[src/rtl/scan_shift_counter.sv]
// One-hot scanning shift register with bounce/rotate patterns, runtime prescaler
// and optional end-of-travel dwell in bounce mode.
module scan_shift_counter #(
  parameter int WIDTH = 8,
  parameter int DIV_W = 8,
  parameter int DWELL = 0
) (
  input  logic             clk,
  input  logic             reset,
  input  logic             en,
  input  logic [1:0]       mode,
  input  logic [DIV_W-1:0] div,
  input  logic             load,
  input  logic [WIDTH-1:0] load_val,
  output logic [WIDTH-1:0] count,
  output logic             dir,
  output logic             step,
  output logic             end_hit
);

  typedef enum logic [1:0] {
    MODE_BOUNCE = 2'b00,
    MODE_ROT_L  = 2'b01,
    MODE_ROT_R  = 2'b10,
    MODE_HOLD   = 2'b11
  } mode_e;

  localparam int DWELL_W = (DWELL > 0) ? $clog2(DWELL + 1) : 1;
  localparam logic [DWELL_W-1:0] DWELL_L = DWELL_W'(DWELL);

  mode_e mode_s;

  logic [WIDTH-1:0]   count_q, count_d;
  logic               dir_q, dir_d;
  logic               step_q, step_d;
  logic               end_hit_q, end_hit_d;
  logic [DIV_W-1:0]   presc_q, presc_d;
  logic [DWELL_W-1:0] dwell_q, dwell_d;

  logic               run;
  logic               tick;
  logic [WIDTH-1:0]   shl, shr, rotl, rotr;

  assign mode_s = mode_e'(mode);
  assign run    = en && (mode_s != MODE_HOLD);

  assign shl  = {count_q[WIDTH-2:0], 1'b0};
  assign shr  = {1'b0, count_q[WIDTH-1:1]};
  assign rotl = {count_q[WIDTH-2:0], count_q[WIDTH-1]};
  assign rotr = {count_q[0], count_q[WIDTH-1:1]};

  // Prescaler: ">=" lets a reduced divisor take effect on the next enabled cycle.
  always_comb begin
    presc_d = presc_q;
    tick    = 1'b0;
    if (load) begin
      presc_d = '0;
    end else if (run) begin
      if (presc_q >= div) begin
        presc_d = '0;
        tick    = 1'b1;
      end else begin
        presc_d = presc_q + DIV_W'(1);
      end
    end
  end

  always_comb begin
    count_d   = count_q;
    dir_d     = dir_q;
    step_d    = 1'b0;
    end_hit_d = 1'b0;
    dwell_d   = dwell_q;

    if (mode_s != MODE_BOUNCE) begin
      dwell_d = '0;
    end

    if (load) begin
      count_d = load_val;
      dwell_d = '0;
    end else if (tick) begin
      unique case (mode_s)
        MODE_BOUNCE: begin
          if (count_q == '0) begin
            // Recover from an empty pattern by restarting at the LSB.
            count_d = WIDTH'(1);
            dir_d   = 1'b1;
            step_d  = 1'b1;
          end else if (dir_q) begin
            if (!count_q[WIDTH-1]) begin
              count_d   = shl;
              step_d    = 1'b1;
              end_hit_d = shl[WIDTH-1];
            end else if (dwell_q != DWELL_L) begin
              dwell_d = dwell_q + DWELL_W'(1);
            end else begin
              count_d   = shr;
              dir_d     = 1'b0;
              dwell_d   = '0;
              step_d    = 1'b1;
              end_hit_d = shr[0];
            end
          end else begin
            if (!count_q[0]) begin
              count_d   = shr;
              step_d    = 1'b1;
              end_hit_d = shr[0];
            end else if (dwell_q != DWELL_L) begin
              dwell_d = dwell_q + DWELL_W'(1);
            end else begin
              count_d   = shl;
              dir_d     = 1'b1;
              dwell_d   = '0;
              step_d    = 1'b1;
              end_hit_d = shl[WIDTH-1];
            end
          end
        end
        MODE_ROT_L: begin
          count_d   = rotl;
          dir_d     = 1'b1;
          step_d    = 1'b1;
          end_hit_d = count_q[WIDTH-1];
        end
        MODE_ROT_R: begin
          count_d   = rotr;
          dir_d     = 1'b0;
          step_d    = 1'b1;
          end_hit_d = count_q[0];
        end
        default: begin
          count_d = count_q;
        end
      endcase
    end
  end

  always_ff @(posedge clk or negedge reset) begin
    if (!reset) begin
      count_q   <= WIDTH'(1);
      dir_q     <= 1'b1;
      step_q    <= 1'b0;
      end_hit_q <= 1'b0;
      presc_q   <= '0;
      dwell_q   <= '0;
    end else begin
      count_q   <= count_d;
      dir_q     <= dir_d;
      step_q    <= step_d;
      end_hit_q <= end_hit_d;
      presc_q   <= presc_d;
      dwell_q   <= dwell_d;
    end
  end

  assign count   = count_q;
  assign dir     = dir_q;
  assign step    = step_q;
  assign end_hit = end_hit_q;

endmodule

[config.mk]
export PLATFORM = asap7
export DESIGN_NAME = scan_shift_counter
export DESIGN_NICKNAME = d
export VERILOG_FILES = /design/src/rtl/scan_shift_counter.sv
export SDC_FILE = /design/constraint.sdc
export NUM_CORES = 1
export LEC_CHECK = 0
export BUFFER_PORTS_ARGS = -buffer_cell BUFx2_ASAP7_75t_R
export CAP_MARGIN = 20
export CELL_PAD_IN_SITES_DETAIL_PLACEMENT = 2
export CELL_PAD_IN_SITES_GLOBAL_PLACEMENT = 2
export CORE_UTILIZATION = 37
export CORNER = TC
export DETAILED_ROUTE_END_ITERATION = 6
export PLACE_DENSITY_LB_ADDON = 0.12
export SETUP_SLACK_MARGIN = 5.0
export SYNTH_ARGS = -nofsm -noshare
export SYNTH_HDL_FRONTEND = slang
export SYNTH_SLANG_ARGS = --single-unit
[constraint.sdc]
# times in ps, capacitances in fF
create_clock -name clk -period 410 [get_ports clk]
set_input_delay 123 -clock clk [delete_from_list [all_inputs] [get_ports clk]]
set_output_delay 123 -clock clk [all_outputs]
set_load 0.5 [all_outputs]
# --- After elaboration in Yosys (flattened, before gate mapping) ---
# Cells that the tools add are included.
word_totals:
  ff_bits: 20
  inputBits: 22
  output_inout_bits: 11
classes:
  addsub: 2
  n_lt_le_gt_ge: 1
  eq_ne: 5
  n_mux: 47
  bitwise_logic: 1
  n_reduce_logical: 13
ops:
  columns: ["cell", "count"]
  rows:
  - ["$mux 8", 11]
  - ["$mux 1", 32]
  - ["$pmux 8 s3", 1]
  - ["$ne 6x6->1 const B", 2]
  - ["$reduce_and 3->1", 3]
  - ["$add 8x1->8 const B", 1]
  - ["$ge 8x8->1", 1]
  - ["$logic_not 8->1", 1]
  - ["$pmux 1 s3", 2]
  - ["$reduce_bool 2->1", 3]
  - ["$reduce_and 4->1", 1]
  - ["$reduce_bool 4->1", 1]
  - ["$reduce_bool 3->1", 1]
  - ["$eq 2x1->1 const B", 1]
  - ["$eq 2x2->1 const B", 1]
  - ["$logic_not 2->1", 1]
  - ["$ne 2x2->1 const B", 1]
  - ["$pmux 1 s2", 1]
  - ["$reduce_or 2->1", 1]
  - ["$add 1x1->1 const B", 1]
  - ["$logic_and 1x1->1", 1]
  - ["$not 1->1", 1]

# --- Depth between registers and ports, before layout ---
# Gate-level depths: netlist (run 1).
logic_depth:
  ltp_word: 8
  depth_mapped: 7
  depth_no_buf: 6

# --- Worst setup path after synthesis (run 1) ---
# OpenSTA, ideal clock, no wires.
synth_timing:
  path_kind: "input -> register"
  startpoint: "in mode[1]"
  endpoint: "reg presc_q[6]"
  setup_time_ps: 18.7
  t_arrival_ps: 332.7
  t_required_ps: 391.3
  slack_ps: 58.6
  cell_stages: 7
  n_path_buf: 1
  path_cell_list: "BUFx4f > AND2x2 > OA21x2 > OR5x2 > OR2x2 > XOR2x2 > AND2x2"
synth_between:
  elab_chain_len: 3
synth_lines:
  columns: ["element", "line_no", "rtl"]
  rows:
  - ["from (decl)", "11", "input logic [1:0] mode,"]
  - ["$ne 2x2->1", "45", "assign run = en && (mode_s != MODE_HOLD);"]
  - ["$logic_and 1x1->1", "45", null]
  - ["$reduce_bool 2->1 (no line)", null, null]
  - ["to (signal assigned)", "152", "presc_q <= presc_d;"]
  - ["to (decl)", "37", "logic [DIV_W-1:0] presc_q, presc_d;"]
# No other way between the ends.
# A chain may end at the register's enable or synchronous reset.

# --- Final worst setup path (run 1) ---
layout_timing:
  startpoint: "reg count_q[7], in the netlist count[7]"
  endpoint: "out count[7]"
layout_rtl:
  columns: ["element", "line_no", "rtl"]
  rows:
  - ["from (decl)", "33", "logic [WIDTH-1:0] count_q, count_d;"]
  - ["from (signal assigned)", "148", "count_q <= count_d;"]
  - ["to (decl)", "15", "output logic [WIDTH-1:0] count,"]
# No word-level cell between the ends.

==> results of run 1 <==
cell usage after synthesis, drive strengths merged:
library cell,count
AND5,1
AOI21,9
OAI22,3
AO31,3
OAI21,12
OR3,10
AOI22,2
OA22,2
OR4,1
DFFASRHQN,20
OA21,10
INV,17
NOR2,7
AO221,5
AO21,15
AO22,1
AND2,8
OR2,8
OA31,1
NAND2,13
AND3,5
AO32,1
AND4,2
XOR2,2
AO222,2
OR5,1
MAJ,2
BUF,9
XNOR2,4
TIEHI,1
OA211,11
stage by stage:
step                setup WS (ps)  area, µm²  total power, mW
CTS                         58.57      29.47           0.1513
global route                49.41      29.47           0.1565
finish                      57.70      29.47           0.1508
floorplan                   58.59      25.65           0.1019
global placement            37.40      29.07           0.1170
detailed placement          29.90      29.07           0.1179
report_power, final:
part	internal, mW	leakage (nW)	total (mW)	switching, mW
logic	0.0304	16.5	0.0622	0.0318
clock network	0.0157	0.443	0.0338	0.0181
registers	0.0448	3.21	0.0548	0.00994
cell type report:
class	count	area share
tie	20	0.02969
tap	60	0.05938
multi-input combinational	141	0.5294
sequential	20	0.2573
timing repair buffer	34	0.08511
clock buffer	4	0.01336
inverter	17	0.02573
cells by family (layout without fill, tap and decap cells):
| logic type | Yosys count | count (layout) | synth area share |
|---|---|---|---|
| other cells | 1 | 20 | 0.001763 |
| flops | 20 | 20 | 0.3055 |
| fa+ha+maj | 2 | 2 | 0.01058 |
| compound gates | 77 | 77 | 0.3760 |
| buf+inv | 26 | 55 | 0.06404 |
| simple gates | 56 | 56 | 0.2021 |
| xor+xnor | 6 | 6 | 0.03995 |
worst max-delay path, stage by stage (launching register included):
cell and delay [ps]:
DFFASRHQNx1 102, INVx1 49, BUFx2 30
registers in the layout, indices dropped and copies added (netlist names):
signal,count
count,8
presc_q,8
dir,1
dwell_q,1
end_hit,1
step,1
per-layer routing:
metal | track usage | part of all wire | vias up
M1 | - | - | 756
M2 | 0.1957 | 0.41 | 1138
M3 | 0.1604 | 0.48 | 98
M4 | 0.01694 | 0.069 | 28
M5 | 0.02267 | 0.039 | 0
M6 | 0 | 0 | 0
M7 | 0 | 0 | -
final timing paths:
| path | start | to | slack [ps] |
|---|---|---|---|
| worst max-delay path | count[7] | count[7] | 58 |
| max in group asynchronous | reset | count[0] | 276 |
| worst min-delay path | presc_q[3] | presc_q[3] | 74 |
| worst min register to register | presc_q[3] | presc_q[3] | 74 |
| min in group asynchronous | reset | presc_q[6] | 80 |
| worst max register to register | dir | count[4] | 70 |
==> impl_results.md, run 1 <==
- Yosys synthesis warning count: 1
- Placed wire-length estimate after detailed placement: 510.5 µm
- Number of top-level pins: 33
- Final hold viol count: 0
- Number of clock sinks: 20
- Start-to-end type of the worst setup path: reg -> out
- Htree depth: 1
- Area share of the largest cell type after synthesis: 0.3055
- Wirelength, routed: 648 µm
- Wire length the detailed router placed on M2: 268 µm
- Mean number of vias per cell: 6.824
- Final total negative setup slack: 0 ps
- GRT Total Usage: 0.08144
- Die ar.: 103.8 µm²
- Total standard cell area after synthesis: 24.82 µm²
- Footprint of the flip-flops and latches: 7.582 µm²
- Clock transition at the registers of the reported paths: 37 ps
- Data arrival at the endpoint of the critical path: 229 ps
- Number of filler cells placed in the layout: 447
- Leak: 20.13 nW
- Antenna Cells: 0
- Util after Layout: 0.4461
- Nets: 259
- Pin count of the biggest net entering global routing: 21
- Commonest non-fill, non-tap cells in the layout: BUFx2, DFFASRHQNx1, TIEHIx1
- Final Slew Violations: 0
- Fraction of the yosys area taken by sequential cells: 0.3055
- Headroom to the max-slew limit: 0.6424
- Category of the worst setup path launch point: flip-flop
- Leading area contributor after synthesis: DFFASRHQNx1
- Result of the run: completed
- Setup repair after global routing missed its margin: false
- Worst hold margin: 74.18 ps
- Leading cell types by total area after synthesis: DFFASRHQNx1, OAI21x1, AO21x1
- Worst-skew pair later-pin latency: 48 ps
- Clock Tree Root: BUFx2
- First-pass GRT wire length: 1.033 mm
- Residual DRC: 0
- Total clock buffers created by CTS: 3
- Detailed-route via count: 2,020
- Horizontal extent of the die: 10.19 µm
- Maximum VDD drop: 0.001326 V
- Buffers inserted during post-CTS setup optimization: 0
- Fraction of final layout cells sized beyond drive strength 1: 0.3856
- Cts repair resizes: 0
- Buffers on Ports: 32
- Required time at the worst-slack endpoint: 287 ps
- Total M3 wirelength after detailed routing: 309 µm
- Longest Clk Path Bufs: 2
- Routed length on M4: 45 µm
- Final weighted congestion in routability-driven placement: 0.5349
- Count of non-filler cells in the finished layout: 296
- Number of cells on the worst hold path: 2
- First drt pass iteration count: 4
- Std-Cell Rows: 30
- Core area: 66.05 µm²
- Number of distinct library cells after synthesis: 36
- Vias in the first global route: 1,981
- Number of storage elements in the synthesis netlist: 20
- Starting Density: 0.3757
- Setup violation total in the final timing report: 0
- Reported max-cap violation count: 0
- # placed instances: 292
- Max Freq: 2838 MHz
- Worst Path Max Fanout: 11
- Most common cell after layout, fill and taps aside: BUFx2
- Average cell area after synthesis: 0.1320 µm²
- Total congestion overflow: 0
- CP endpoint kind: primary output
- Hold-fix buffers at CTS: 0
- TritonCTS clock tree: built
- Synthesized instance count: 188
- Layout Skew: 5.189 ps
- Routed Antenna Nets: 0
- Worst hold-check path type: reg -> reg
- Final cycle utilization of the critical path: 0.8593
- Height of the chip: 10.19 µm
- Combined area of the multi-input logic cells: 15.60 µm²
- Signed area change from the synthesized netlist to the final layout: 18.74%
- Slew @ Worst Pin: 114.4 ps
- Clock period minus worst slack: 352.3 ps
- Power per unit of standard cell area: 5119 nW/µm²
- Initial DRC Count: 26
- Routed wire per std cell: 2.189 µm
- Depth of the most critical reg-to-reg path: 6
No activity file was read; power rests on OpenSTA's default activity.
==> run 2: changes to the inputs <==
Settings changed: ABC_AREA from default to 1, CORE_UTILIZATION 37 to 39, SKIP_LAST_GASP from default to 1.
==> impl_results.md, run 2 <==
- Result of the run: completed
- Setup violation total in the final timing report: 0
- Leading area contributor after synthesis: DFFASRHQNx1
- Placed wire-length estimate after detailed placement: 561.1 µm
- Total standard cell area after synthesis: 31.97 µm²
- Max Freq: 2908 MHz
- Number of clock sinks: 20
- Power per unit of standard cell area: 5727 nW/µm²
- Portion of total power attributed to the clock network: 0.171
- Std-Cell Rows: 33
- Worst-skew pair later-pin latency: 49 ps
- Wire length the detailed router placed on M2: 289 µm
- Fraction of the yosys area taken by sequential cells: 0.2371
- Net switching component of the power: 0.09969 mW
- Hold-fix buffers at CTS: 0
- Synthesized instance count: 243
- Most frequent cell after synthesis: NOR2x1
- Clock period minus worst slack: 343.9 ps
- Total congestion overflow: 0
- Number of storage elements in the synthesis netlist: 20
- Signed area change from the synthesized netlist to the final layout: 13.86%
- Async SR Flop Fraction: 1.000
- Worst Path Max Fanout: 7
- Area share of the largest cell type after synthesis: 0.2371
- Number of top-level pins: 33
- Start-to-end type of the worst setup path: reg -> out
- Mean number of vias per cell: 6.250
- Headroom to the max-slew limit: 0.6320
- CP endpoint kind: primary output
- Final hold viol count: 0
- Horizontal extent of the die: 11.05 µm
- Part of the power in registers: 0.327
- Commonest non-fill, non-tap cells in the layout: BUFx2, NOR2x1, NAND2x1, AOI21x1
- Util after Layout: 0.4531
- Routed Antenna Nets: 0
- R2r setup slk: 89 ps
- Final total negative setup slack: 0 ps
- Buffers inserted during post-CTS setup optimization: 0
- Data arrival at the endpoint of the critical path: 221 ps
- Maximum VDD drop: 0.001441 V
- Fraction of final layout cells sized beyond drive strength 1: 0.3034
- Category of the worst setup path launch point: flip-flop
- Setup repair after global routing missed its margin: false
- Ordered cell list for the critical path: INVx2, BUFx2
- Number of distinct library cells after synthesis: 35
- Clock Tree Root: BUFx2
- Average cell area after synthesis: 0.1316 µm²
- Total clock buffers created by CTS: 3
- Routed length on M4: 27 µm
- Final instance area: 36.41 µm²
- Synth cell count leaders: NOR2x1, AOI21x1, NAND2x1
- Reported max-cap violation count: 0
- Worst hold-check path type: reg -> reg
- Pin count of the biggest net entering global routing: 21
- Htree depth: 1
- Routed wire per std cell: 1.980 µm
- Initial DRC Count: 28
- Slew @ Worst Pin: 117.8 ps
- Most common flop cell mapped by yosys: DFFASRHQNx1
- Leak: 23.44 nW
- Starting Density: 0.3979
- Yosys synthesis warning count: 1
- Nets: 313
- Layout Skew: 3.985 ps
- Final Slew Violations: 0
- Area of placed instances: 36.01 µm²
- Cts repair resizes: 0
- Cell-internal power: 0.1088 mW
- Fraction of power spent switching nets: 0.4781
- Combinational fraction of design power: 0.502
- Longest Clk Path Bufs: 2
- Die ar.: 122.2 µm²
- Residual DRC: 0
- First drt pass iteration count: 3
- Largest incremental delay on the critical path: 101 ps
- Wirelength, routed: 705 µm
- Antenna Cells: 0
- GRT Total Usage: 0.07322
- Clock transition at the registers of the reported paths: 39 ps
- Final weighted congestion in routability-driven placement: 0.5269
- Final cycle utilization of the critical path: 0.8388
- Most common cell after layout, fill and taps aside: BUFx2
- TritonCTS clock tree: built
- First-pass GRT wire length: 1.136 mm
- Cell at the slowest stage of the critical path: DFFASRHQNx1
- Required time at the worst-slack endpoint: 287 ps
- Buffers on Ports: 32
- Core area: 80.35 µm²
- Detailed-route via count: 2,225
- Leading cell types by total area after synthesis: DFFASRHQNx1, NOR2x1, AOI21x1
- Vias in the first global route: 2,289
- Height of the chip: 11.05 µm
- Total M3 wirelength after detailed routing: 367 µm
## run 2: cell families after synthesis
family | synth area share
other | 0.001368
DFF | 0.2371
xor gates and xnor gates | 0.04651
AOI/OAI and AO/OA | 0.2567
buffers and inverters | 0.09439
and+or+nand+nor | 0.3639
## run 2: through the flow
step | power [mW] | cells | setup WS [ps] | hold slack, ps
finish | 0.2085 | 356 | 66.11 | 75.14
global route | 0.2165 | 356 | 62.17 | 77.18
CTS | 0.2099 | 356 | 66.84 | 75.12
detailed placement | 0.1753 | 352 | 34.42 | 77.66
global placement | 0.1743 | 352 | 37.86 | 78.24
floorplan | 0.1561 | 262 | 111.3 | 71.87
## run 2: path summary, 6_finish.rpt
check,startpoint,to,cells past startpoint
hold reg to reg,presc_q[0],presc_q[0],1
hold / removal,presc_q[0],presc_q[0],1
max in group asynchronous,reset,count[0],1
min in group asynchronous,reset,count[3],1
setup reg to reg,presc_q[6],count[0],9
setup / recovery,count[0],count[0],2
## run 2: critical path: cells and delay by family, from the launching register on
kind                   cells  cell delay, ps
buffers and inverters      2              69
DFF                        1             101
## run 2: cell type report
class,instances,area [µm²]
flip-flops and latches,20,7.582
tie cells,20,0.8748
repair buffers,34,2.508
multi-input cells,178,21.33
fillers,539,43.94
well taps,66,1.925
inverters,34,1.793
clock buffers,4,0.3937
## run 2: routing by layer
layer	GRT usage	share of wire	up-vias
M3	0.1600	0.52	72
M6	0	0	0
M5	0.01877	0.030	0
M1	-	-	874
M7	0	0	-
M2	0.1613	0.41	1257
M4	0.01281	0.038	22
## run 2: power groups by stage
stage | Clock [mW] | Sequential, mW | Combinational [mW]
6_report | 0.0357 | 0.0682 | 0.105
3_3_place_gp | 0 | 0.0699 | 0.104
4_1_cts | 0.0359 | 0.0683 | 0.106
5_1_grt | 0.0372 | 0.0691 | 0.110
3_5_place_dp | 0 | 0.0699 | 0.105
2_1_floorplan | 0 | 0.0627 | 0.0934
==> run 3: changes to the inputs <==
Settings changed: CORE_UTILIZATION 39 to 35.
Clock period 410 ps to 280 ps, I/O delays scaled along.
==> impl_results.md, run 3 (synthesis results as in run 2) <==
- Core area: 89.81 µm²
- Clock Tree Root: BUFx2
- Final instance area: 40.90 µm²
- Worst hold margin: 39.06 ps
- GRT Total Usage: 0.07291
- Util after Layout: 0.4554
- Placed wire-length estimate after detailed placement: 626.5 µm
- Residual DRC: 0
- Total M3 wirelength after detailed routing: 411 µm
- Slew @ Worst Pin: 95.60 ps
- Pin count of the biggest net entering global routing: 21
- Std-Cell Rows: 35
- Number of clock sinks: 20
- Nets: 361
- Mean number of vias per cell: 6.044
- Depth of the most critical reg-to-reg path: 10
- Fraction of final layout cells sized beyond drive strength 1: 0.4036
- Total clock buffers created by CTS: 3
- Setup violation total in the final timing report: 0
- Routed Antenna Nets: 0
- Most common cell after layout, fill and taps aside: BUFx3
- Reported max-cap violation count: 0
- Start-to-end type of the worst setup path: reg -> reg
- Longest Clk Path Bufs: 2
- Starting Density: 0.3560
- Worst Path Max Fanout: 8
- Routed length on M4: 26 µm
- Worst-skew pair later-pin latency: 48 ps
- Antenna Cells: 0
- Buffers on Ports: 32
- Number of top-level pins: 33
- CP endpoint kind: flip-flop
- Htree depth: 1
- Detailed-route via count: 2,460
- Number of filler cells placed in the layout: 624
- Headroom to the max-slew limit: 0.7012
- First-pass GRT wire length: 1.248 mm
- Hold-fix buffers at CTS: 0
- Final hold viol count: 0
- Final weighted congestion in routability-driven placement: 0.5232
- Highest metal layer used by the detailed router: M5
- Leak: 30.99 nW
- TritonCTS clock tree: built
- Setup repair after global routing missed its margin: true
- Clock transition at the registers of the reported paths: 35 ps
- Maximum VDD drop: 0.001573 V
- Wirelength, routed: 776 µm
- Worst Slack Setup Final: 10.74 ps
- Required time at the worst-slack endpoint: 312 ps
- Commonest non-fill, non-tap cells in the layout: BUFx3, BUFx2, NOR2x1
- Layout Skew: 3.697 ps
- R2r setup slk: 11 ps
- Result of the run: completed
- Category of the worst setup path launch point: flip-flop
- Worst hold-check path type: in -> async
- Area of placed instances: 39.60 µm²
- Vias in the first global route: 2,551
- Power per unit of standard cell area: 7879 nW/µm²
- Final cycle utilization of the critical path: 0.9616
- Wire length the detailed router placed on M2: 312 µm
- Routed wire per std cell: 1.907 µm
- Final Slew Violations: 0
- Initial DRC Count: 30
- Max Freq: 3714 MHz
- Height of the chip: 11.56 µm
- First drt pass iteration count: 2
- Die ar.: 133.6 µm²
- Data arrival at the endpoint of the critical path: 301 ps
- Pre-CTS WS: -18.96 ps
- Signed area change from the synthesized netlist to the final layout: 27.91%
- Clock period minus worst slack: 269.3 ps
- Horizontal extent of the die: 11.56 µm
- Total congestion overflow: 0
- Post-layout power: 0.3222 mW
[run 3: cell types whose count changed in the layout (fill, tap and decap cells not counted), sizes merged]
cell	delta
BUF	+47
[run 3: power breakdown]
group	internal [mW]	switching, mW	total, mW
Combinational	0.0839	0.110	0.194
Clock	0.0112	0.0267	0.0379
Sequential	0.0752	0.0154	0.0906
Total	0.170	0.152	0.322
[run 3: what timing repair did]
action / in CTS / in global routing
gates resized for setup: 0 / 1
endpoints found under the setup margin: 12 / 13
pin swaps: 1 / 0
hold endpoints to repair: 0 / 0
setup buffers: 7 / 4
[run 3: metal layers]
metal,global-route usage,vias up
M1,-,968
M3,0.1657,79
M4,0.004459,23
M2,0.1585,1390
M5,0.02124,0
M6,0,0
M7,0,-
[run 3: worst max-delay path, cell delays in order, from the launching register on]
cell and delay, ps:
DFFASRHQNx1 80, NOR2x1 24, BUFx3 23, NOR2x1 10
NAND2x1 11, OAI21x1 15, AOI21x1 14, AOI21x1 19
BUFx6f 26, AOI21x1 16, NOR2x2 12
[run 3: area by class of cell]
class,instances,area [µm²],share of cell area
clock buffers,3,0.2187,0.005348
inverters,34,1.793,0.04385
multi-input cells,178,21.39,0.5230
flip-flops and latches,20,7.582,0.1854
well taps,70,2.041,0.04991
tie cells,20,0.8748,0.02139
repair buffers,82,6.998,0.1711
[run 3: worst paths after layout]
path,startpoint,endpoint
max reg2reg,presc_q[6],count[0]
min in group clk,load,dwell_q
max in group asynchronous,reset,dir
min,reset,presc_q[7]
min reg2reg,presc_q[0],presc_q[0]
max,presc_q[6],count[0]
[run 3: per-stage QoR]
step / setup TNS, ps / std cells
floorplan: 0 / 262
global placement: -133.5 / 393
detailed placement: -182.1 / 393
CTS: 0 / 403
global route: -28.77 / 407
finish: 0 / 407
